### config.mk
export PLATFORM = asap7
export DESIGN_NAME = accum_uart_tx
export DESIGN_NICKNAME = d
export VERILOG_FILES = /design/src/rtl/accum_pkg.sv /design/src/rtl/uart_baud_gen.sv /design/src/rtl/accum_uart_tx.sv
export SDC_FILE = /design/constraint.sdc
export NUM_CORES = 1
export LEC_CHECK = 0
export BUFFER_PORTS_ARGS = -buffer_cell BUFx4_ASAP7_75t_R
export CAP_MARGIN = 40
export CORE_UTILIZATION = 45
export CORNER = BC
export CTS_CLUSTER_DIAMETER = 25
export DETAILED_ROUTE_END_ITERATION = 6
export GPL_TIMING_DRIVEN = 1
export HOLD_SLACK_MARGIN = 15.0
export PLACE_DENSITY = 0.69
export SLEW_MARGIN = 30
export SYNTH_ARGS = -nofsm -noshare
export SYNTH_HDL_FRONTEND = slang
export SYNTH_SLANG_ARGS = --single-unit
### constraint.sdc
# times in ps, capacitances in fF
create_clock -name clk_i -period 220 [get_ports clk_i]
set_input_delay 44 -clock clk_i [delete_from_list [all_inputs] [get_ports clk_i]]
set_output_delay 44 -clock clk_i [all_outputs]
set_load 1 [all_outputs]
### src/rtl/accum_pkg.sv
// Shared encodings for the accumulator UART readout: FSM states and 8N1 frame constants.
package accum_pkg;

  typedef enum logic [1:0] {
    ST_IDLE  = 2'd0,
    ST_START = 2'd1,
    ST_DATA  = 2'd2,
    ST_STOP  = 2'd3
  } tx_state_e;

  localparam logic START_LVL  = 1'b0;
  localparam logic STOP_LVL   = 1'b1;
  localparam int   DATA_BITS  = 8;
  localparam int   FRAME_BITS = 10;

endpackage

### src/rtl/uart_baud_gen.sv
// Bit-period timer: tick_o marks the last cycle of each CLKS_PER_BIT_P-cycle bit.
// Count is held at 0 while en_i is low so every frame starts on a fresh bit period.
module uart_baud_gen #(
  parameter int CLKS_PER_BIT_P = 16
) (
  input  logic clk_i,
  input  logic rst_ni,
  input  logic en_i,
  output logic tick_o
);

  localparam int CW = (CLKS_PER_BIT_P > 1) ? $clog2(CLKS_PER_BIT_P) : 1;
  localparam logic [CW-1:0] LAST_CNT = CW'(CLKS_PER_BIT_P - 1);

  logic [CW-1:0] cnt_q, cnt_d;

  always_comb begin
    cnt_d = '0;
    if (en_i && (cnt_q != LAST_CNT)) begin
      cnt_d = cnt_q + CW'(1);
    end
  end

  always_ff @(posedge clk_i or negedge rst_ni) begin
    if (!rst_ni) begin
      cnt_q <= '0;
    end else begin
      cnt_q <= cnt_d;
    end
  end

  assign tick_o = en_i && (cnt_q == LAST_CNT);

endmodule

### src/rtl/accum_uart_tx.sv
// Snapshots the accumulator word on send_i and shifts it out as 8N1 frames, LS byte first.
// tx_o/busy_o change on the accepting edge; send_i is ignored (not queued) while busy.
module accum_uart_tx
  import accum_pkg::*;
#(
  parameter int WIDTH_P        = 8,
  parameter int CLKS_PER_BIT_P = 16
) (
  input  logic               clk_i,
  input  logic               rst_ni,
  input  logic [WIDTH_P-1:0] data_i,
  input  logic               send_i,
  output logic               busy_o,
  output logic               done_o,
  output logic               tx_o
);

  localparam int NUM_BYTES = WIDTH_P / 8;
  localparam int BCW       = (NUM_BYTES > 1) ? $clog2(NUM_BYTES) : 1;
  localparam logic [BCW-1:0] LAST_BYTE = BCW'(NUM_BYTES - 1);
  localparam logic [2:0]     LAST_BIT  = 3'(DATA_BITS - 1);

  tx_state_e          state_q, state_d;
  logic [WIDTH_P-1:0] shift_q, shift_d;
  logic [2:0]         bit_cnt_q, bit_cnt_d;
  logic [BCW-1:0]     byte_cnt_q, byte_cnt_d;
  logic               tx_q, tx_d;
  logic               busy_q, busy_d;
  logic               done_q, done_d;
  logic               tick;

  uart_baud_gen #(
    .CLKS_PER_BIT_P(CLKS_PER_BIT_P)
  ) u_baud (
    .clk_i  (clk_i),
    .rst_ni (rst_ni),
    .en_i   (state_q != ST_IDLE),
    .tick_o (tick)
  );

  // tx_d is the level for the next bit, so tx_o is a flop and lines up with the state change.
  always_comb begin
    state_d    = state_q;
    shift_d    = shift_q;
    bit_cnt_d  = bit_cnt_q;
    byte_cnt_d = byte_cnt_q;
    tx_d       = tx_q;
    busy_d     = busy_q;
    done_d     = 1'b0;
    unique case (state_q)
      ST_IDLE: begin
        tx_d = STOP_LVL;
        if (send_i) begin
          shift_d    = data_i;
          byte_cnt_d = '0;
          bit_cnt_d  = '0;
          tx_d       = START_LVL;
          busy_d     = 1'b1;
          state_d    = ST_START;
        end
      end
      ST_START: begin
        if (tick) begin
          bit_cnt_d = '0;
          tx_d      = shift_q[0];
          state_d   = ST_DATA;
        end
      end
      ST_DATA: begin
        if (tick) begin
          shift_d = shift_q >> 1;
          if (bit_cnt_q == LAST_BIT) begin
            tx_d    = STOP_LVL;
            state_d = ST_STOP;
          end else begin
            bit_cnt_d = bit_cnt_q + 3'd1;
            tx_d      = shift_q[1];
          end
        end
      end
      ST_STOP: begin
        if (tick) begin
          if (byte_cnt_q != LAST_BYTE) begin
            byte_cnt_d = byte_cnt_q + BCW'(1);
            tx_d       = START_LVL;
            state_d    = ST_START;
          end else begin
            tx_d    = STOP_LVL;
            busy_d  = 1'b0;
            done_d  = 1'b1;
            state_d = ST_IDLE;
          end
        end
      end
      default: state_d = ST_IDLE;
    endcase
  end

  always_ff @(posedge clk_i or negedge rst_ni) begin
    if (!rst_ni) begin
      state_q    <= ST_IDLE;
      shift_q    <= '0;
      bit_cnt_q  <= '0;
      byte_cnt_q <= '0;
      tx_q       <= STOP_LVL;
      busy_q     <= 1'b0;
      done_q     <= 1'b0;
    end else begin
      state_q    <= state_d;
      shift_q    <= shift_d;
      bit_cnt_q  <= bit_cnt_d;
      byte_cnt_q <= byte_cnt_d;
      tx_q       <= tx_d;
      busy_q     <= busy_d;
      done_q     <= done_d;
    end
  end

  assign tx_o   = tx_q;
  assign busy_o = busy_q;
  assign done_o = done_q;

endmodule

==> impl_metrics.csv, run 1 <==
group,metric,value,unit
status,outcome,"finished, final reports clean",
final_layout,fin_nets,147,
die,dieArea,60.61,µm²
yosys,synth_area_leaders,"DFFASRHQNx1 (50%), AO221x1 (6.8%), NOR2x1 (5.8%), INVx1 (4.1%), NAND2x1 (3.5%)",
run,maxCapViolations,0,
setup_path,end_kind,"flop",
die,rows,21,
cts,clkLatencyLatePin,35,ps
cts,cts.clk_slew.worst_paths,27,ps
drt,vias_per_cell,5.605,
yosys,ys.warnings.count,1,
drt,routedWlPerCell,1.373,µm
global_routing,grt_usage,5.195,%
drt,wl,243,µm
pwr,vdd_drop_max,5.935,mV
timing,min_period,178.3,ps
timing,rsz0062_at_grt,"no",
global_routing,grt_max_degree,21,
pwr,p_per_area,8618,nW/µm²
drt,num_vias,992,
final_layout,syn_to_final_growth,23.04,%
final_layout,ff_latch_area,7.582,µm²
setup_path,setup.worst_path.class,"reg2reg",
timing,tns,0,ps
yosys,synth_top_area_share,50.34,%
timing,setup_viol,0,
place,dp_cells,172,
setup_path,cp-start-kind,"flop",
pwr,combPwrFrac,8.4,%
final_layout,diodes,0,
timing,post-route-period-util,81.04,%
final_layout,postLayoutCoreUtil,57.10,%
global_routing,gr-total-overflow,0,
setup_path,reg2reg_from,"u_baud.cnt_q[0]",
final_layout,multi_input_area,6.240,µm²
yosys,ys_ff_latch,20,
pwr,netSwitchingFraction,32.60,%
timing,hold_violations,0,
die,initial_core_util,46.41,%
place,hpwl,183.2,µm
setup_path,reg2reg_setup_slack,42,ps
yosys,synth.avg_cell_area,0.1491,µm²
yosys,yosysUniqueCellTypes,26,
timing,max_freq,5609,MHz
hold_path,hp-class,"in2async",
cts,cts_tree,"built",
yosys,synthCells,101,
timing,fin_skew,3.014,ps
setup_path,arrival,200,ps
setup_path,critPathMaxFanout,10,
die,core_area,32.46,µm²
global_routing,grt_pass1_wl,400,µm
final_layout,layout.cells.non_filler,177,
final_layout,drive_gt1_share,25.93,%
pwr,internal-power,107.6,µW
place,globalplace.congestion,0.5095,
die,num_io_pins,14,
drt,ant_nets,0,
place,io_buffer_count,13,
yosys,yosysTopAreaCell,"DFFASRHQNx1",
cts,cts_resized,0,
timing,slew_viol_final,0,
pwr,power_leakage,0.008921,µW
die,die_y,7.785,µm
drt,first_iter_violations,27,
global_routing,grt_pass1_vias,937,
pwr,power_frac_seq,50.3,%
pwr,clockPowerShare,41.3,%
cts,cts-root-buf,"BUFx2",
final_layout,fill_cells,179,
setup_path,crit_required,242,ps
pwr,p_sw,52.06,µW
die,die-width,7.785,µm
yosys,syn_area,15.06,µm²
cts,cts_num_sinks,20,
setup_path,ff2ff_path_depth,5,
drt,dr.pass1.iters,4,
timing,slew_headroom,76.86,%
cts,cts_buffer_depth,2,
cts,cts-buffers-inserted,3,
cts,htreeDepth,1,
final_layout,mostFrequentLayoutCells,"DFFASRHQNx1 (20), TIEHIx1 (20), INVx1 (14), BUFx4 (13), NOR2x1 (10)",
timing,tightest_slew,74.04,ps
yosys,yosysSeqAreaShare,50.34,%
setup_path,timing.rr.end,"bit_cnt_q[0]",
drt,drc,0,
==> routing by layer <==
metal	vias to the layer above	track usage [%]	wire (µm)
M3	54	10.56	122
M7	-	0	0
M2	537	11.13	93
M6	0	0	0
M4	12	1.891	19
M5	0	1.962	8
M1	389	-	-
==> repair_timing <==
action                    CTS  global route
setup buffers               0             0
hold endpoints to repair   19             0
hold buffers                1             0
==> area by class of cell <==
| class | instances | share of cell area, % |
|---|---|---|
| Clock buffer | 3 | 1.180 |
| Clock inverter | 1 | 0.3934 |
| Inverter | 16 | 4.013 |
| Multi-Input combinational cell | 59 | 33.67 |
| Sequential cell | 20 | 40.91 |
| Tap cell | 42 | 6.609 |
| Tie cell | 20 | 4.721 |
| Timing Repair Buffer | 16 | 8.497 |
==> Yosys cell counts <==
library cell and count:
OR4x1 3, INVx1 14, DFFASRHQNx1 20, AO221x1 7, OAI21x1 3, TIEHIx1 1, INVx2 1, BUFx3 1
OR3x1 5, INVx3 1, AND4x1 1, AO22x1 1, AND3x1 4, OA211x2 1, OA22x2 1, OA21x2 4
BUFx2 3, NAND2x1 6, NOR2x1 10, OA31x2 1, XOR2x2 2, AND2x2 4, AOI21x1 1, BUFx6f 1
OR5x1 1, AO21x1 4
==> through the flow <==
stage               area (µm²)  total power (µW)  setup slack (ps)  hold slack, ps
floorplan                15.89             86.78             49.14           18.21
global placement         18.17             95.98             50.24           39.59
detailed placement       18.17             96.02             47.92           40.41
CTS                      18.53             161.6             42.89           21.59
global route             18.53             165.7             39.05           20.05
finish                   18.53             159.7             41.72           20.86
==> cell families (layout without fill, tap and decap cells) <==
kind of cell / count (synthesis) / in the layout / share of synthesized area, %
AOI/OAI and AO/OA: 23 / 23 / 18.97
and+or+nand+nor: 34 / 34 / 20.33
buffers and inverters: 21 / 36 / 7.938
xor gates and xnor gates: 2 / 2 / 2.130
DFF: 20 / 20 / 50.34
other: 1 / 20 / 0.2904
==> power groups by stage <==
stage               logic, µW  registers [µW]  clock network [µW]
finish                   13.4            80.3                66.0
global route             14.2            80.3                71.1
CTS                      13.4            80.3                67.9
detailed placement       13.0            83.0                   0
global placement         12.9            83.0                   0
floorplan                3.73            83.0                   0
==> critical path: stages, from the launching register on <==
cell	delay (ps)
DFFASRHQNx1	58
OR4x1	32
BUFx3	21
NAND2x1	14
AND4x1	23
OA22x2	17
==> worst max-delay path by stage <==
stage	to	start	slack, ps	cells after the start
final	bit_cnt_q[0]	u_baud.cnt_q[0]	42	5
after detailed placement	bit_cnt_q[0]	u_baud.cnt_q[0]	48	5
after global routing	bit_cnt_q[0]	u_baud.cnt_q[0]	39	5
after CTS	bit_cnt_q[0]	u_baud.cnt_q[0]	43	5
after global placement	bit_cnt_q[0]	u_baud.cnt_q[0]	50	5
after floorplan	bit_cnt_q[0]	u_baud.cnt_q[0]	49	5
==> flip-flops by register name (all words and copies together) (netlist names) <==
register / cells
shift_q: 8
u_baud.cnt_q: 4
bit_cnt_q: 3
state_q: 2
busy_o: 1
done_o: 1
tx_o: 1
Power figures use the tool's default switching activity.
==> inputs of run 2 (changes only) <==
PLACE_DENSITY = 0.71   (was 0.69)
clock period = 150 ps   (was 220 ps; I/O delays follow)
==> run 2 against run 1 <==
  * Clock skew shrank 0.56 ps
  * Maximum frequency grew 12%
  * Highest routed layer unchanged
  * First-iteration DRC count grew 19%
  * The run now ends with setup timing unresolved
  * Cell count grew 14%
  * Sequential share of layout area shrank 4.7 points
==> impl_metrics.csv, run 2 (synthesis gave the netlist of run 1 again) <==
group,metric,value,unit
drt,first_iter_violations,32,
timing,rsz0062_at_grt,"yes",
setup_path,critPathMaxFanout,8,
die,dieArea,60.61,µm²
global_routing,grt_pass1_vias,984,
global_routing,grt_usage,5.739,%
setup_path,crit_required,172,ps
setup_path,reg2reg_setup_slack,-10,ps
timing,slew_headroom,80.00,%
run,maxCapViolations,0,
drt,dr.pass1.iters,4,
pwr,power_frac_seq,45.0,%
final_layout,syn_to_final_growth,39.11,%
final_layout,largestRegisters,"shift_q: 8 flops, u_baud.cnt_q: 4 flops, bit_cnt_q: 3 flops",
die,die-width,7.785,µm
hold_path,hold_start,"send_i",
pwr,p_sw,73.75,µW
setup_path,timing.rr.end,"shift_q[6]",
status,outcome,"finished, violations left",
cts,cts-root-buf,"BUFx2",
drt,wl,261,µm
die,initial_core_util,46.41,%
pwr,combPwrFrac,9.5,%
timing,worst_slack,-9.779,ps
final_layout,largest_reg_flops,8,
final_layout,fin_area,20.95,µm²
global_routing,gr-total-overflow,0,
drt,vias_per_cell,5.455,
pwr,internal-power,187.8,µW
final_layout,mostFrequentLayoutCells,"DFFASRHQNx1 (20), TIEHIx1 (20), INVx1 (14), BUFx3 (14)",
drt,wl_m2,104,µm
drt,num_vias,1102,
pwr,power_leakage,0.01235,µW
drt,ant_nets,0,
drt,drc,0,
die,die_y,7.785,µm
hold_path,hp-class,"in2reg",
cts,htreeDepth,1,
drt,wl_m3,128,µm
status,failed_checks,"setup timing",
setup_path,setup.worst_path.class,"reg2reg",
timing,max_freq,6259,MHz
timing,min_period,159.8,ps
hold_path,holdPathStages,3,
setup_path,end_kind,"flop",
final_layout,drive_gt1_share,38.75,%
cts,cts_num_sinks,20,
final_layout,diodes,0,
drt,highest_layer,"M5",
die,rows,21,
die,num_io_pins,14,
place,io_buffer_count,13,
timing,tightest_slew,64.00,ps
final_layout,postLayoutCoreUtil,64.56,%
drt,m4_length,14,µm
timing,slew_viol_final,0,
setup_path,startpoint,"u_baud.cnt_q[0]",
place,hpwl,191.1,µm
timing,setup_viol,14,
global_routing,grt_pass1_wl,439,µm
timing,fin_skew,2.450,ps
setup_path,arrival,181,ps
timing,hold_violations,0,
pwr,vdd_drop_max,7.637,mV
final_layout,fin_nets,172,
setup_path,ff2ff_path_depth,5,
global_routing,grt_max_degree,21,
place,placed_area,19.45,µm²
pwr,netSwitchingFraction,28.19,%
place,globalplace.congestion,0.4832,
cts,cts_tree,"built",
cts,cts_buffer_depth,2,
cts,cts.clk_slew.worst_paths,25,ps
timing,tns,-94.86,ps
timing,post-route-period-util,106.5,%
final_layout,fill_cells,181,
die,core_area,32.46,µm²
final_layout,top_register,"shift_q",
cts,cts-buffers-inserted,3,
setup_path,cp-start-kind,"flop",
cts,clkLatencyLatePin,34,ps
drt,routedWlPerCell,1.292,µm
pwr,fin_total_pwr,261.6,µW
pwr,clockPowerShare,45.5,%
pwr,p_per_area,12490,nW/µm²
hold_path,whs_endpoint,"bit_cnt_q[2]",
setup_path,reg2reg_from,"u_baud.cnt_q[0]",
timing,holdWs,20.41,ps
[run 2: power groups by stage]
stage	sequential (µW)	clock (µW)	combinational (µW)
floorplan	122	0	5.47
global placement	122	0	18.9
detailed placement	122	0	19.0
CTS	118	121	24.6
global route	118	126	25.9
finish	118	119	24.9
[run 2: routing by layer]
metal,GRT usage (%),vias to the layer above
M1,-,439
M4,1.401,13
M2,13.24,604
M6,0,0
M7,0,-
M5,2.398,0
M3,11.26,46
[run 2: worst max-delay path, cell delays in order, from the launching register on]
cell and delay, ps:
DFFASRHQNx1 46, OR4x1 33, OR3x1 26, BUFx6f 18, NOR2x1 8, AO221x1 15
[run 2: worst max path at each step]
| stage | end | slack (ps) | depth (start not counted) |
|---|---|---|---|
| 5_1_grt | bit_cnt_q[2] | -14 | 5 |
| 3_5_place_dp | bit_cnt_q[2] | -6 | 5 |
| 4_1_cts | bit_cnt_q[2] | -10 | 5 |
| 2_1_floorplan | shift_q[0] | -16 | 5 |
| 6_report | shift_q[6] | -10 | 5 |
| 3_3_place_gp | bit_cnt_q[2] | -4 | 5 |
[run 2: layout make-up]
class / count / area [µm²] / share of cell area (%)
clock buffers: 4 / 0.3937 / 1.879
inverters: 16 / 0.7436 / 3.549
multi-input cells: 59 / 6.269 / 29.92
flip-flops and latches: 20 / 7.582 / 36.19
well taps: 42 / 1.225 / 5.846
tie cells: 20 / 0.8748 / 4.175
repair buffers: 41 / 3.864 / 18.44
[run 2: through the flow]
step	cells	setup slack, ps
6_report	202	-9.779
5_1_grt	202	-13.63
4_1_cts	201	-10.18
3_5_place_dp	184	-6.317
3_3_place_gp	184	-3.906
2_1_floorplan	120	-15.81
[run 2: repair_timing]
action / CTS / global route
resized for setup: 0 / 2
endpoints found under the setup margin: 11 / 16
cloned: 0 / 0
setup buffers: 3 / 1
pin swaps: 2 / 1
endpoints found under the hold margin: 28 / 0
hold buffers: 10 / 0
==> inputs of run 3 (changes only) <==
REMOVE_ABC_BUFFERS = 1   (was not set)
==> run 3 against run 2 <==
  * The flow still finishes with violations (setup timing)
  * Die area is the same
  * Cell area down 0.35%
  * Critical path depth did not move
  * Clock skew increased by 0.41 ps
  * Utilization down 0.22 points
  * Non-clock buffer count decreased by 2
  * Critical path type unchanged
==> impl_metrics.csv, run 3 (synthesis gave the netlist of run 1 again) <==
group,metric,value,unit
status,outcome,"finished, violations left",
status,failed_checks,"setup timing",
setup_path,crit_required,175,ps
place,io_buffer_count,13,
final_layout,largestRegisters,"shift_q: 8 flops, u_baud.cnt_q: 4 flops, bit_cnt_q: 3 flops",
hold_path,holdPathStages,3,
run,maxCapViolations,0,
die,dieArea,60.61,µm²
die,initial_core_util,46.41,%
timing,tightest_slew,62.80,ps
timing,slew_viol_final,0,
die,die-width,7.785,µm
place,placed_area,19.36,µm²
timing,holdWs,18.94,ps
drt,wl,270,µm
setup_path,critPathBufInv,1,
timing,setup_viol,14,
cts,htreeDepth,1,
hold_path,whs_endpoint,"bit_cnt_q[2]",
drt,vias_per_cell,5.655,
final_layout,top_register,"shift_q",
setup_path,timing.rr.end,"shift_q[5]",
cts,cts_num_sinks,20,
cts,cts-buffers-inserted,3,
place,hpwl,192.9,µm
hold_path,hold_start,"send_i",
drt,first_iter_violations,32,
setup_path,critPathSlowestCell,"DFFASRHQNx1",
pwr,fin_total_pwr,239.2,µW
timing,post-route-period-util,106.6,%
timing,max_freq,6251,MHz
cts,clkLatencyLatePin,35,ps
setup_path,reg2reg_from,"u_baud.cnt_q[1]",
setup_path,path_cells,"OR4x1 -> OR3x1 -> BUFx6f -> NOR2x1 -> AO221x1",
die,num_io_pins,14,
die,rows,21,
final_layout,fin_area,20.88,µm²
setup_path,end_kind,"flop",
pwr,vdd_drop_max,7.012,mV
timing,tns,-105.0,ps
setup_path,critPathMaxFanout,8,
timing,worst_slack,-9.972,ps
final_layout,syn_to_final_growth,38.63,%
drt,highest_layer,"M5",
drt,ant_nets,0,
timing,min_period,160.0,ps
cts,cts_tree,"built",
cts,cts-root-buf,"BUFx2",
place,dp_slack,-7.120,ps
global_routing,grt_pass1_wl,455,µm
final_layout,largest_reg_flops,8,
hold_path,hp-class,"in2reg",
global_routing,gr-total-overflow,0,
global_routing,grt_pass1_vias,1062,
timing,rsz0062_at_grt,"yes",
die,die_y,7.785,µm
pwr,power_leakage,0.01215,µW
final_layout,fin_nets,170,
setup_path,crit_family,"simple AND/OR/NAND/NOR gates",
timing,slew_headroom,80.37,%
drt,dr.pass1.iters,4,
timing,hold_violations,0,
global_routing,grt_usage,5.978,%
final_layout,drive_gt1_share,37.97,%
setup_path,setup.worst_path.class,"reg2reg",
setup_path,ff2ff_path_depth,5,
global_routing,grt_max_degree,21,
drt,wl_m2,95,µm
final_layout,diodes,0,
drt,m4_length,26,µm
cts,cts_buffer_depth,2,
drt,routedWlPerCell,1.350,µm
setup_path,critical-path-max-stage-delay,47,ps
drt,wl_m3,141,µm
drt,num_vias,1131,
final_layout,mostFrequentLayoutCells,"DFFASRHQNx1 (20), TIEHIx1 (20), INVx1 (14), BUFx2 (13), BUFx4 (13)",
setup_path,arrival,185,ps
timing,fin_skew,2.856,ps
cts,cts.clk_slew.worst_paths,27,ps
setup_path,cp-start-kind,"flop",
die,core_area,32.46,µm²
place,globalplace.congestion,0.5098,
pwr,p_per_area,11460,nW/µm²
setup_path,reg2reg_setup_slack,-10,ps
drt,drc,0,
## run 3: how the worst max path moves through the flow
stage / start / to / slack, ps / cells past startpoint
2_1_floorplan: u_baud.cnt_q[0] / shift_q[0] / -50 / 4
3_3_place_gp: u_baud.cnt_q[1] / bit_cnt_q[0] / -6 / 5
3_5_place_dp: u_baud.cnt_q[1] / shift_q[5] / -7 / 5
4_1_cts: u_baud.cnt_q[0] / shift_q[5] / -9 / 5
5_1_grt: u_baud.cnt_q[1] / shift_q[5] / -14 / 5
6_report: u_baud.cnt_q[1] / shift_q[5] / -10 / 5
## run 3: area by class of cell
cell class	count	area [µm²]
Clock buffer	3	0.2187
Clock inverter	1	0.07290
Fill cell	181	11.58
Inverter	16	0.7436
Multi-Input combinational cell	59	6.415
Sequential cell	20	7.582
Tap cell	42	1.225
Tie cell	20	0.8748
Timing Repair Buffer	39	3.747
## run 3: report_power, final
part / leakage, µW / internal [µW] / switching, µW
logic: 0.00988 / 12.9 / 11.8
clock network: 0.000179 / 31.1 / 65.7
registers: 0.00209 / 118 / 0
total: 0.0122 / 162 / 77.5
## run 3: tightest hold or removal path, cell delays in order
cell and delay [ps]:
BUFx4 16, OA21x2 16, OAI21x1 6
## run 3: timing repair
action	4_1_cts	5_1_grt
gates resized for setup	3	0
pin swaps	8	5
setup endpoints to repair	12	16
setup buffers	3	0
endpoints found under the hold margin	28	0
hold buffers	10	0
## run 3: stage by stage
step	cells	util, %
finish	200	64.33
CTS	200	64.33
global route	200	64.33
detailed placement	183	59.66
global placement	183	59.66
floorplan	115	-
## run 3: layer usage
metal | vias to the layer above | track usage, %
M7 | - | 0
M3 | 69 | 12.39
M6 | 0 | 0
M5 | 0 | 1.817
M1 | 435 | -
M4 | 12 | 2.031
M2 | 615 | 13.03
